<file path="src/rtl/reg_bus_arbiter_if.sv">
// rtl/reg_bus_arbiter_if.sv - requester-side command/read-return port of the register bus arbiter
//
// One instance per requester. The requester uses the master modport, the
// arbiter uses the slave modport.
//   valid  : command valid (requester)
//   wr     : 1 = write, 0 = read (requester)
//   addr   : register address (requester)
//   wdata  : write data (requester)
//   ready  : command accepted this cycle (arbiter)
//   rvalid : read data valid, 1-cycle pulse (arbiter)
//   rdata  : read data, holds when rvalid is low (arbiter)
//   err    : write rejected, 1-cycle pulse (arbiter)

interface reg_bus_arbiter_if;
    logic       valid;
    logic       wr;
    logic [7:0] addr;
    logic [7:0] wdata;
    logic       ready;
    logic       rvalid;
    logic [7:0] rdata;
    logic       err;

    modport master (
        output valid, wr, addr, wdata,
        input  ready, rvalid, rdata, err
    );

    modport slave (
        input  valid, wr, addr, wdata,
        output ready, rvalid, rdata, err
    );
endinterface

</file>
<file path="src/rtl/reg_bus_arbiter.sv">
// rtl/reg_bus_arbiter.sv - round-robin sharing of the register-block access port between two requesters
//
// Port 0 is the host bridge, port 1 the on-chip configuration sequencer.
// A fired command is issued on the register bus one cycle later from
// registers; read data is sampled at the end of the issue cycle and returned
// one cycle after that to the port that owned the command.
//
// Optional feature macro: REG_ARB_WR_PROTECT_EN
//   When defined, writes to addr <= PROT_ADDR_MAX while conv_en_i is high are
//   accepted but dropped, and the owning port gets a one-cycle err pulse.
//
// Ports:
//   clk, rst_n : clock, asynchronous active-low reset
//   m0, m1     : requester ports (reg_bus_arbiter_if.slave)
//   conv_en_i  : conversion-enable state from the register block
//   req        : register-block access strobe
//   wr_en      : register-block write enable
//   addr       : register-block address
//   wr_data    : register-block write data
//   rd_data    : register-block read data, combinational from addr

module reg_bus_arbiter #(
    parameter int         RR_INIT       = 0,
    parameter logic [7:0] PROT_ADDR_MAX = 8'd4
) (
    input  logic                    clk,
    input  logic                    rst_n,
    reg_bus_arbiter_if.slave        m0,
    reg_bus_arbiter_if.slave        m1,
    input  logic                    conv_en_i,
    output logic                    req,
    output logic                    wr_en,
    output logic [7:0]              addr,
    output logic [7:0]              wr_data,
    input  logic [7:0]              rd_data
);

    localparam logic PRIO_RST = (RR_INIT != 0);

    logic       prio_q, prio_d;
    logic       req_q, req_d;
    logic       wr_en_q, wr_en_d;
    logic [7:0] addr_q, addr_d;
    logic [7:0] wr_data_q, wr_data_d;
    logic       own_q, own_d;
    logic       rd_pend_q, rd_pend_d;
    logic       rvalid0_q, rvalid0_d;
    logic       rvalid1_q, rvalid1_d;
    logic [7:0] rdata0_q, rdata0_d;
    logic [7:0] rdata1_q, rdata1_d;
    logic       err0_q, err0_d;
    logic       err1_q, err1_d;

    logic       grant0, grant1;
    logic       fire, sel, blocked;
    logic       cmd_wr;
    logic [7:0] cmd_addr, cmd_wdata;

    // prio_q names the port that wins when both are valid.
    assign grant0 = m0.valid & (~m1.valid | ~prio_q);
    assign grant1 = m1.valid & (~m0.valid |  prio_q);

    assign m0.ready = grant0;
    assign m1.ready = grant1;

    always_comb begin
        fire      = grant0 | grant1;
        sel       = grant1;
        cmd_wr    = sel ? m1.wr    : m0.wr;
        cmd_addr  = sel ? m1.addr  : m0.addr;
        cmd_wdata = sel ? m1.wdata : m0.wdata;

`ifdef REG_ARB_WR_PROTECT_EN
        blocked = fire & cmd_wr & conv_en_i & (cmd_addr <= PROT_ADDR_MAX);
`else
        blocked = 1'b0;
`endif

        prio_d    = fire ? ~sel : prio_q;
        req_d     = fire & ~blocked;
        wr_en_d   = fire & cmd_wr & ~blocked;
        // Address/data only move when something is actually issued, so an
        // idle bus (or a dropped protected write) keeps the last values.
        addr_d    = req_d ? cmd_addr  : addr_q;
        wr_data_d = req_d ? cmd_wdata : wr_data_q;
        own_d     = sel;
        rd_pend_d = fire & ~cmd_wr;
        err0_d    = blocked & ~sel;
        err1_d    = blocked &  sel;

        // rd_data reflects addr_q during the issue cycle; capture it at the
        // end of that cycle for the owning port only.
        rvalid0_d = rd_pend_q & ~own_q;
        rvalid1_d = rd_pend_q &  own_q;
        rdata0_d  = rvalid0_d ? rd_data : rdata0_q;
        rdata1_d  = rvalid1_d ? rd_data : rdata1_q;
    end

`ifndef REG_ARB_WR_PROTECT_EN
    logic [8:0] unused_cfg;
    assign unused_cfg = {conv_en_i, PROT_ADDR_MAX};
`endif

    always_ff @(posedge clk or negedge rst_n) begin
        if (!rst_n) begin
            prio_q    <= PRIO_RST;
            req_q     <= 1'b0;
            wr_en_q   <= 1'b0;
            addr_q    <= 8'h00;
            wr_data_q <= 8'h00;
            own_q     <= 1'b0;
            rd_pend_q <= 1'b0;
            rvalid0_q <= 1'b0;
            rvalid1_q <= 1'b0;
            rdata0_q  <= 8'h00;
            rdata1_q  <= 8'h00;
            err0_q    <= 1'b0;
            err1_q    <= 1'b0;
        end else begin
            prio_q    <= prio_d;
            req_q     <= req_d;
            wr_en_q   <= wr_en_d;
            addr_q    <= addr_d;
            wr_data_q <= wr_data_d;
            own_q     <= own_d;
            rd_pend_q <= rd_pend_d;
            rvalid0_q <= rvalid0_d;
            rvalid1_q <= rvalid1_d;
            rdata0_q  <= rdata0_d;
            rdata1_q  <= rdata1_d;
            err0_q    <= err0_d;
            err1_q    <= err1_d;
        end
    end

    assign req       = req_q;
    assign wr_en     = wr_en_q;
    assign addr      = addr_q;
    assign wr_data   = wr_data_q;
    assign m0.rvalid = rvalid0_q;
    assign m1.rvalid = rvalid1_q;
    assign m0.rdata  = rdata0_q;
    assign m1.rdata  = rdata1_q;
    assign m0.err    = err0_q;
    assign m1.err    = err1_q;

endmodule
</file>
<file path="src/flat_wrapper.sv">
// flat-port wrapper written by rule: the top's interface ports become plain ports
module reg_bus_arbiter_flat 
#(
    parameter int         RR_INIT       = 0,
    parameter logic [7:0] PROT_ADDR_MAX = 8'd4
)
  (clk, rst_n, conv_en_i, req, wr_en, addr, wr_data, rd_data, m0_valid, m0_wr, m0_addr, m0_wdata, m0_ready, m0_rvalid, m0_rdata, m0_err, m1_valid, m1_wr, m1_addr, m1_wdata, m1_ready, m1_rvalid, m1_rdata, m1_err);
  reg_bus_arbiter_if m0_i ();
  reg_bus_arbiter_if m1_i ();
  input  logic clk;
  input  logic rst_n;
  input  logic conv_en_i;
  output logic req;
  output logic wr_en;
  output logic [7:0] addr;
  output logic [7:0] wr_data;
  input  logic [7:0] rd_data;
  input wire logic [$bits(m0_i.valid)-1:0] m0_valid;
  input wire logic [$bits(m0_i.wr)-1:0] m0_wr;
  input wire logic [$bits(m0_i.addr)-1:0] m0_addr;
  input wire logic [$bits(m0_i.wdata)-1:0] m0_wdata;
  output wire logic [$bits(m0_i.ready)-1:0] m0_ready;
  output wire logic [$bits(m0_i.rvalid)-1:0] m0_rvalid;
  output wire logic [$bits(m0_i.rdata)-1:0] m0_rdata;
  output wire logic [$bits(m0_i.err)-1:0] m0_err;
  input wire logic [$bits(m1_i.valid)-1:0] m1_valid;
  input wire logic [$bits(m1_i.wr)-1:0] m1_wr;
  input wire logic [$bits(m1_i.addr)-1:0] m1_addr;
  input wire logic [$bits(m1_i.wdata)-1:0] m1_wdata;
  output wire logic [$bits(m1_i.ready)-1:0] m1_ready;
  output wire logic [$bits(m1_i.rvalid)-1:0] m1_rvalid;
  output wire logic [$bits(m1_i.rdata)-1:0] m1_rdata;
  output wire logic [$bits(m1_i.err)-1:0] m1_err;
  assign m0_i.valid = m0_valid;
  assign m0_i.wr = m0_wr;
  assign m0_i.addr = m0_addr;
  assign m0_i.wdata = m0_wdata;
  assign m0_ready = m0_i.ready;
  assign m0_rvalid = m0_i.rvalid;
  assign m0_rdata = m0_i.rdata;
  assign m0_err = m0_i.err;
  assign m1_i.valid = m1_valid;
  assign m1_i.wr = m1_wr;
  assign m1_i.addr = m1_addr;
  assign m1_i.wdata = m1_wdata;
  assign m1_ready = m1_i.ready;
  assign m1_rvalid = m1_i.rvalid;
  assign m1_rdata = m1_i.rdata;
  assign m1_err = m1_i.err;
  reg_bus_arbiter #(.RR_INIT(RR_INIT), .PROT_ADDR_MAX(PROT_ADDR_MAX)) u_core (.clk(clk), .rst_n(rst_n), .m0(m0_i), .m1(m1_i), .conv_en_i(conv_en_i), .req(req), .wr_en(wr_en), .addr(addr), .wr_data(wr_data), .rd_data(rd_data));
endmodule
</file>
<file path="config.mk">
export PLATFORM = ihp-sg13g2
export DESIGN_NAME = reg_bus_arbiter_flat
export DESIGN_NICKNAME = d
export VERILOG_FILES = /design/src/rtl/reg_bus_arbiter_if.sv /design/src/rtl/reg_bus_arbiter.sv /design/src/flat_wrapper.sv
export SDC_FILE = /design/constraint.sdc
export NUM_CORES = 1
export LEC_CHECK = 0
export BUFFER_PORTS_ARGS = -buffer_cell sg13g2_buf_4
export CAP_MARGIN = 20
export CORE_ASPECT_RATIO = 0.9
export CORE_MARGIN = 25
export CORE_UTILIZATION = 43
export CTS_CLUSTER_DIAMETER = 150
export DETAILED_ROUTE_END_ITERATION = 12
export GPL_TIMING_DRIVEN = 0
export PLACE_DENSITY = 0.75
export SETUP_SLACK_MARGIN = 0.2
export SLEW_MARGIN = 5
export SYNTH_ARGS = -nofsm -noshare
export SYNTH_HDL_FRONTEND = slang
export SYNTH_SLANG_ARGS = --single-unit
</file>
<file path="constraint.sdc">
create_clock -name clk -period 0.85 [get_ports clk]
set_clock_uncertainty 0.1 [all_clocks]
set_input_delay 0.085 -clock clk [delete_from_list [all_inputs] [get_ports clk]]
set_output_delay 0.085 -clock clk [all_outputs]
set_load 0.02 [all_outputs]
</file>
==> reports/results.txt, run 1 <==
Starting Density - 0.448
crit path setup slack, layout - -282 ps
io pins - 87
Tapcells - 0
max incr delay on CP - 180 ps
Post-Place Cells - 265
CTS Sinks - 39
largest area contributor in the netlist - dfrbpq_1
CP arrival - 950 ps
period utilization - 1.33
Max-slew headroom - 0.906
Compound-Gate Fraction of Synth Area - 0.129
drt via density - 5.53
Die Footprint - 18600 sq um
Final setup viols - 22
outcome - complete, but fails checks
RSZ-0062 raised after global routing - yes
most used cell, CP - buf_16
Metal2 WL - 5330 um
CP startpoint kind - flip-flop
vias post-DR - 1771
synthesized flop and latch total - 39
Metal4 wire length - 244 um
max cap viols - 0
mux contribution to synthesized area - 0.0904
global route total overflow - 0
final hold viol count - 16
core area - 7160 sq um
most common cell after layout, fill and taps aside - buf_4
Reg clk slew, reported paths - 40 ps
Mean Syn Cell Area - 19.3 sq um
peak supply drop - 5.82 mV
layout cell share with drive strength beyond 1 - 0.472
Hold Worst Slack - -62.4 ps
Synth cell types - 20
Metal3 WL - 4750 um
Worst Hold Class - in -> reg
Pre-Repair DR Iteration Count - 4
sequential share of the synthesized area - 0.595
Mapped Cells - 166
clock latency on the worst-skew pair - 220 ps
Chip Width - 141 um
FMAX - 0.884 GHz
post-route minimum period - 1130 ps
antenna violations before repair - 0
port bufs - 82
Synth top area share - 0.595
Max Slew Vio Count - 0
max-fanout violation count - 0
slowest CP cell - dfrbpq_1
worst slew pin tran - 235 ps
highest-count cells in the layout ignoring fill and taps - 56 x buf_4, 45 x buf_8, 39 x buf_1
antenna-violating nets left - 0
Clock Tree Root - buf_4
LEAKAGE - 159 nW
GPL Wtd Cong - 0.583
Final Routed Wirelength - 10300 um
pwr/cell area - 965 nW/um^2
Synth Warn # - 1
first-pass GRT wire length - 15000 um
gr usage total - 0.0762
WS Path Type - reg -> out
XOR/XNOR share of the synthesized area - 0
hold-fix buffers at CTS - 11
vias in the first global route - 1956
top cells by area, synth - dfrbpq_1 59%, mux2_1 9.0%, a221oi_1 7.2%
CTS tree - done
Num CTS Buffers - 9
initial drt markers - 105
fillers - 211
antenna cell count - 0
Post-Layout Cell Count - 320
critical-path cell list - nand2b_2 > and2_1 > buf_8 > buf_16 > buf_16 > buf_16 > buf_16
fin nets - 368
Largest delay share family, worst path - buffers and inverters
CP Capture Type - primary output
post-synthesis simple-gate area fraction - 0.103
failing checks - hold timing, setup timing
pin count of the biggest net entering global routing - 9
clock tree buffer depth - 2
wire per inst - 32.3 um
setup slack at placement - -447 ps
Worst Path Buf+Inv - 5
CP max FO - 3
Die Y - 132 um
Mapped Area - 3210 sq um
DP HPWL - 6970 um
largest family of logic cells by synthesized area - compound AO/OA/AOI/OAI gates
row count - 21
H-tree levels - 3
Layout area overhead - 86.4%
Worst Path Required - 660 ps
DRC errors left - 0
-- metal layers --
metal | global-route usage | vias up | share of wire
Metal5 | 0 | - | 0
Metal4 | 0 | 0 | 0.024
Metal3 | 0.125 | 45 | 0.46
Metal2 | 0.187 | 829 | 0.52
Metal1 | - | 897 | -
-- cell families after synthesis --
family / count (synthesis)
flip-flops: 39
AO/OA/AOI/OAI: 36
other: 1
buffers and inverters: 35
multiplexers: 16
AND/OR/NAND/NOR: 39
-- stage by stage --
| step | total power (W) | hold slack (ps) | cell area (sq um) | util | TNS (ps) |
|---|---|---|---|---|---|
| after floorplan | 0.00351 | 66.4 | 3300 | - | 0 |
| after global placement | 0.00414 | 153 | 4490 | 0.627 | -568 |
| after detailed placement | 0.00418 | 150 | 4610 | 0.643 | -6810 |
| after CTS | 0.00563 | -77.0 | 5760 | 0.804 | -3970 |
| after global routing | 0.00600 | -79.8 | 5990 | 0.836 | -5610 |
| final | 0.00577 | -62.4 | 5990 | 0.836 | -4530 |
-- worst paths after layout --
path | startpoint | endpoint | slack [ps] | depth (start not counted)
setup / recovery | u_core.prio_q | m1_ready | -280 | 7
hold / removal | m1_wdata[5] | u_core.wr_data[5] | -60 | 3
setup reg to reg | u_core.prio_q | u_core.addr[3] | -270 | 8
hold reg to reg | u_core.m0.rdata[1] | u_core.m0.rdata[1] | 240 | 1
max in group asynchronous | rst_n | u_core.m0.rvalid | 210 | 3
min in group asynchronous | rst_n | u_core.m1.rdata[5] | 140 | 2
-- area by class of cell --
cell class,instances,area [sq um],share of cell area
buffer,13,254,0.0424
clock buffer,9,131,0.0218
clock inverter,1,5.44,0.000909
inverter,22,131,0.0218
multi-input combinational,91,1040,0.174
sequential,39,1970,0.329
tie,2,14.5,0.00242
timing repair buffer,143,2440,0.408
-- worst reg2reg max path, delay by kind of cell (launching register included) --
family	cells	stage delay [ps]
flip-flops	1	180
AO/OA/AOI/OAI	1	140
buffers and inverters	5	370
AND/OR/NAND/NOR	2	180
-- Yosys cell counts --
cell type and n:
nand3b_1 1, nor2b_1 16, buf_8 2, dfrbpq_1 39
o21ai_1 4, mux2_1 16, nor2_1 16, buf_1 8
a21oi_1 16, or2_1 1, buf_4 1, nand2_1 1
a221oi_1 16, nand2b_2 1, tielo 1, buf_2 2
nand3_1 1, nand2b_1 1, inv_1 22, and2_1 1
-- sequential cells by signal (all words and copies together) (netlist names) --
| name | flops |
|---|---|
| u_core.addr | 8 |
| u_core.m0.rdata | 8 |
| u_core.m1.rdata | 8 |
| u_core.wr_data | 8 |
| u_core.m0.rvalid | 1 |
| u_core.m1.rvalid | 1 |
| u_core.own_q | 1 |
| u_core.prio_q | 1 |
| u_core.rd_pend_q | 1 |
| u_core.req | 1 |
| u_core.wr_en | 1 |
-- power by group --
part	switching (W)	internal, W
clock network	0.000429	0.000392
registers	0.000172	0.00293
logic	0.000642	0.00121
total	0.00124	0.00453
-- timing repair --
action	CTS	global route
hold endpoints to repair	36	16
pin swaps	3	7
setup buffers	24	10
resized for setup	99	14
endpoints found under the setup margin	76	84
Power figures use the tool's default switching activity.
==> inputs of run 2 (changes only) <==
clock period = 1 ns   (was 0.85 ns; I/O delays follow)
==> reports/results.txt, run 2 (synthesis gave the netlist of run 1 again) <==
peak supply drop - 5.99 mV
Max-slew headroom - 0.924
worst hold path depth - 4
reg-to-reg endpoint - u_core.addr[4]
clock tree buffer depth - 2
vias in the first global route - 1908
Final Routed Wirelength - 9450 um
Chip Width - 141 um
Hold Path Sink - u_core.wr_data[4]
initial drt markers - 162
R2R Setup Slk - -70 ps
Metal4 wire length - 184 um
Worst Path Required - 800 ps
period utilization - 1.10
Worst Hold Class - in -> reg
pwr/cell area - 769 nW/um^2
DRC errors left - 0
Pre-Repair DR Iteration Count - 4
Metal3 WL - 3730 um
outcome - complete, but fails checks
final hold viol count - 0
drt via density - 5.30
most common cell after layout, fill and taps aside - buf_4
row count - 21
gr usage total - 0.0726
WS Path Type - reg -> out
Layout area overhead - 78.2%
first-pass GRT wire length - 14300 um
max-fanout violation count - 0
core area - 7160 sq um
Num CTS Buffers - 9
top layer in use - Metal4
Hold Worst Slack - 96.3 ps
antenna cell count - 0
CP startpoint kind - flip-flop
CP arrival - 900 ps
vias post-DR - 1755
antenna-violating nets left - 0
Max Slew Vio Count - 0
fin nets - 379
fillers - 271
global route total overflow - 0
CTS tree - done
DP HPWL - 6460 um
post-layout instance area - 5720 sq um
FMAX - 0.907 GHz
clock latency on the worst-skew pair - 230 ps
Tapcells - 0
Reg clk slew, reported paths - 40 ps
layout cell share with drive strength beyond 1 - 0.347
pin count of the biggest net entering global routing - 9
CTS Sinks - 39
Die Footprint - 18600 sq um
antenna violations before repair - 0
GPL Wtd Cong - 0.526
RSZ-0062 raised after global routing - yes
max cap viols - 0
Clock Tree Root - buf_4
port bufs - 82
Metal2 WL - 5540 um
worst hold start - m0_valid
wire per inst - 28.6 um
CP max FO - 2
Starting Density - 0.448
Final setup viols - 19
H-tree levels - 3
io pins - 87
crit path setup slack, layout - -102 ps
post-route minimum period - 1100 ps
Tot Pwr - 0.00440 W
Die Y - 132 um
CP Capture Type - primary output
worst slew pin tran - 190 ps
failing checks - setup timing
R2R cell count - 7
FF-to-FF Start - u_core.prio_q
LEAKAGE - 157 nW
post-layout util - 0.799
Placed Area - 4570 sq um
highest-count cells in the layout ignoring fill and taps - 90 x buf_4, 45 x dlygate4sd3_1, 38 x dfrbpq_1
[run 2: cell count changes in the layout (fill, tap and decap cells not counted), moves of 2 or more]
cell,change
buf_8,-35
buf_4,+34
dlygate4sd3_1,+34
inv_4,-2
buf_1,-18
dfrbpq_1,+31
buf_16,-7
buf_2,+3
dfrbpq_2,-31
[run 2: how the worst max path moves through the flow]
stage	from	to	slack [ps]	cells after the start
after floorplan	u_core.prio_q	u_core.addr[1]	150	5
after global placement	m1_valid	u_core.addr[1]	40	4
after detailed placement	u_core.prio_q	u_core.rd_pend_q	-230	7
after CTS	u_core.prio_q	m1_ready	-80	6
after global routing	u_core.prio_q	m1_ready	-160	6
final	u_core.prio_q	m1_ready	-100	6
[run 2: worst max-delay path: stages, from the launching register on]
cell      delay [ps]
dfrbpq_1         180
nand2b_2         110
and2_2           100
buf_8             80
buf_16            70
buf_16            70
buf_16            70
[run 2: layout make-up]
class	count	area (sq um)	share of cell area
clock buffers	9	131	0.0228
tie cells	2	14.5	0.00254
repair buffers	154	2300	0.401
flip-flops and latches	39	1910	0.334
inverters	22	122	0.0212
clock inverters	1	5.44	0.000951
plain buffers	13	201	0.0352
multi-input cells	91	1040	0.182
[run 2: timing repair]
item / 4_1_cts / 5_1_grt
setup buffers: 8 / 3
setup endpoints to repair: 46 / 62
endpoints found under the hold margin: 36 / 0
gates resized for setup: 25 / 8
hold buffers: 45 / 0
pin swaps: 2 / 4
[run 2: metal layers]
layer | global-route usage | up-vias
Metal4 | 0.000741 | 0
Metal3 | 0.101 | 42
Metal5 | 0 | -
Metal2 | 0.201 | 792
Metal1 | - | 921
[run 2: power by group]
group | switching, W | internal (W)
clock network | 0.000345 | 0.000332
registers | 0.0000967 | 0.00243
logic | 0.000475 | 0.000720
[run 2: metrics by stage]
step	TNS [ps]	instances	worst slack (ps)
floorplan	0	167	154
global placement	0	249	41.4
detailed placement	-3190	265	-233
CTS	-297	328	-82.8
global route	-1680	331	-161
finish	-621	331	-102
==> inputs of run 3 (changes only) <==
==> constraint.sdc (replaced) <==
create_clock -name clk -period 1 [get_ports clk]
set_clock_uncertainty 0.1 [all_clocks]
set_input_delay 0.2 -clock clk [delete_from_list [all_inputs] [get_ports clk]]
set_output_delay 0.2 -clock clk [all_outputs]
set_load 0.02 [all_outputs]
==> reports/results.txt, run 3 (synthesis gave the netlist of run 1 again) <==
outcome - complete, but fails checks
failing checks - setup timing
CP max FO - 2
post-layout instance area - 5510 sq um
DRC errors left - 0
Reg clk slew, reported paths - 40 ps
Max Slew Vio Count - 0
Hold Worst Slack - 47.0 ps
Layout area overhead - 71.7%
crit path setup slack, layout - -110 ps
LEAKAGE - 169 nW
drt via density - 5.25
CP Capture Type - primary output
layout cell share with drive strength beyond 1 - 0.487
H-tree levels - 3
worst hold start - m0_wr
max cap viols - 0
Die Y - 132 um
Worst Hold Class - in -> reg
antenna violations before repair - 0
Max-slew headroom - 0.905
combinational power share - 0.298
vias in the first global route - 1782
GPL Wtd Cong - 0.517
peak supply drop - 6.84 mV
sequential cell fraction of total power - 0.560
period utilization - 1.11
first-pass GRT wire length - 13300 um
gr usage total - 0.0676
R2R Setup Slk - -100 ps
worst hold path depth - 2
worst slew pin tran - 237 ps
Final Routed Wirelength - 8960 um
post-route minimum period - 1110 ps
max-fanout violation count - 0
fin nets - 354
CP arrival - 810 ps
post-layout util - 0.770
Chip Width - 141 um
fillers - 282
final hold viol count - 0
FF-to-FF Start - u_core.prio_q
Num CTS Buffers - 9
Register Area - 1970 sq um
antenna cell count - 0
Clock Tree Root - buf_4
io pins - 87
CTS tree - done
global route total overflow - 0
Die Footprint - 18600 sq um
core area - 7160 sq um
Internal Power - 0.00374 W
DP HPWL - 6700 um
vias post-DR - 1606
Tapcells - 0
reg-to-reg endpoint - u_core.prio_q
RSZ-0062 raised after global routing - yes
pwr/cell area - 851 nW/um^2
CTS Sinks - 39
port bufs - 82
wire per inst - 29.3 um
CP startpoint kind - flip-flop
antenna-violating nets left - 0
area of the multi-input gates - 1040 sq um
switching power - 0.000953 W
FMAX - 0.901 GHz
clock tree buffer depth - 2
R2R cell count - 11
Placed Area - 4600 sq um
setup slack at placement - -285 ps
Starting Density - 0.448
sw frac - 0.203
Final setup viols - 15
pin count of the biggest net entering global routing - 9
Hold Path Sink - u_core.rd_pend_q
Worst Path Required - 700 ps
clock latency on the worst-skew pair - 220 ps
highest-count cells in the layout ignoring fill and taps - 54 x buf_4, 43 x buf_8, 38 x buf_1
Pre-Repair DR Iteration Count - 4
most common cell after layout, fill and taps aside - buf_4
hold-fix buffers at CTS - 0
initial drt markers - 86
WS Path Type - reg -> out
row count - 21
clock power share - 0.142
-- run 3: changes by cell type in the layout (fill, tap and decap cells not counted), moves of 5 or more --
| cell | delta |
|---|---|
| buf_1 | +17 |
| dfrbpq_1 | -32 |
| buf_4 | -36 |
| buf_8 | +33 |
| buf_2 | +5 |
| dlygate4sd3_1 | -45 |
| dfrbpq_2 | +32 |
-- run 3: worst max path at each step --
stage                              from           endpoint  slack [ps]
after floorplan                m0_valid     u_core.addr[1]         120
after global placement         m1_valid           m0_ready         -50
after detailed placement       m0_valid  u_core.wr_data[2]        -290
after CTS                 u_core.prio_q           m1_ready        -110
after global routing      u_core.prio_q           m1_ready        -170
final                     u_core.prio_q           m1_ready        -110
-- run 3: layout make-up --
class	instances	share of cell area
clock buffer	9	0.0237
inverter	22	0.0224
sequential	39	0.357
timing repair buffer	129	0.367
buffer	13	0.0382
clock inverter	1	0.000987
tie	2	0.00263
multi-input combinational	91	0.188
-- run 3: worst max-delay path, stage by stage, from the launching register on --
cell	delay [ps]
dfrbpq_1	180
nand2b_2	100
and2_1	90
buf_8	80
buf_16	70
buf_16	70
-- run 3: power by group through the flow --
| stage | Clock, W | Sequential [W] | Combinational [W] |
|---|---|---|---|
| after floorplan | 0 | 0.00268 | 0.000301 |
| after global placement | 0 | 0.00254 | 0.000970 |
| after detailed placement | 0 | 0.00255 | 0.000998 |
| after CTS | 0.000686 | 0.00262 | 0.00139 |
| after global routing | 0.000737 | 0.00265 | 0.00149 |
| final | 0.000665 | 0.00263 | 0.00140 |
-- run 3: repair_timing --
item	4_1_cts	5_1_grt
endpoints found under the setup margin	87	72
cloned	0	0
setup buffers	28	3
pin swaps	3	9
gates resized for setup	90	9
-- run 3: per-stage QoR --
| step | setup TNS [ps] | cells | power, W |
|---|---|---|---|
| 4_1_cts | -783 | 303 | 0.00470 |
| 5_1_grt | -1990 | 306 | 0.00487 |
| 2_1_floorplan | 0 | 167 | 0.00298 |
| 6_report | -937 | 306 | 0.00469 |
| 3_3_place_gp | -352 | 249 | 0.00351 |
| 3_5_place_dp | -4000 | 265 | 0.00355 |
-- run 3: routing by layer --
layer | track usage | part of all wire | wire length (um)
Metal2 | 0.183 | 0.59 | 5240
Metal3 | 0.0959 | 0.39 | 3520
Metal4 | 0.00148 | 0.022 | 198
Metal5 | 0 | 0 | 0
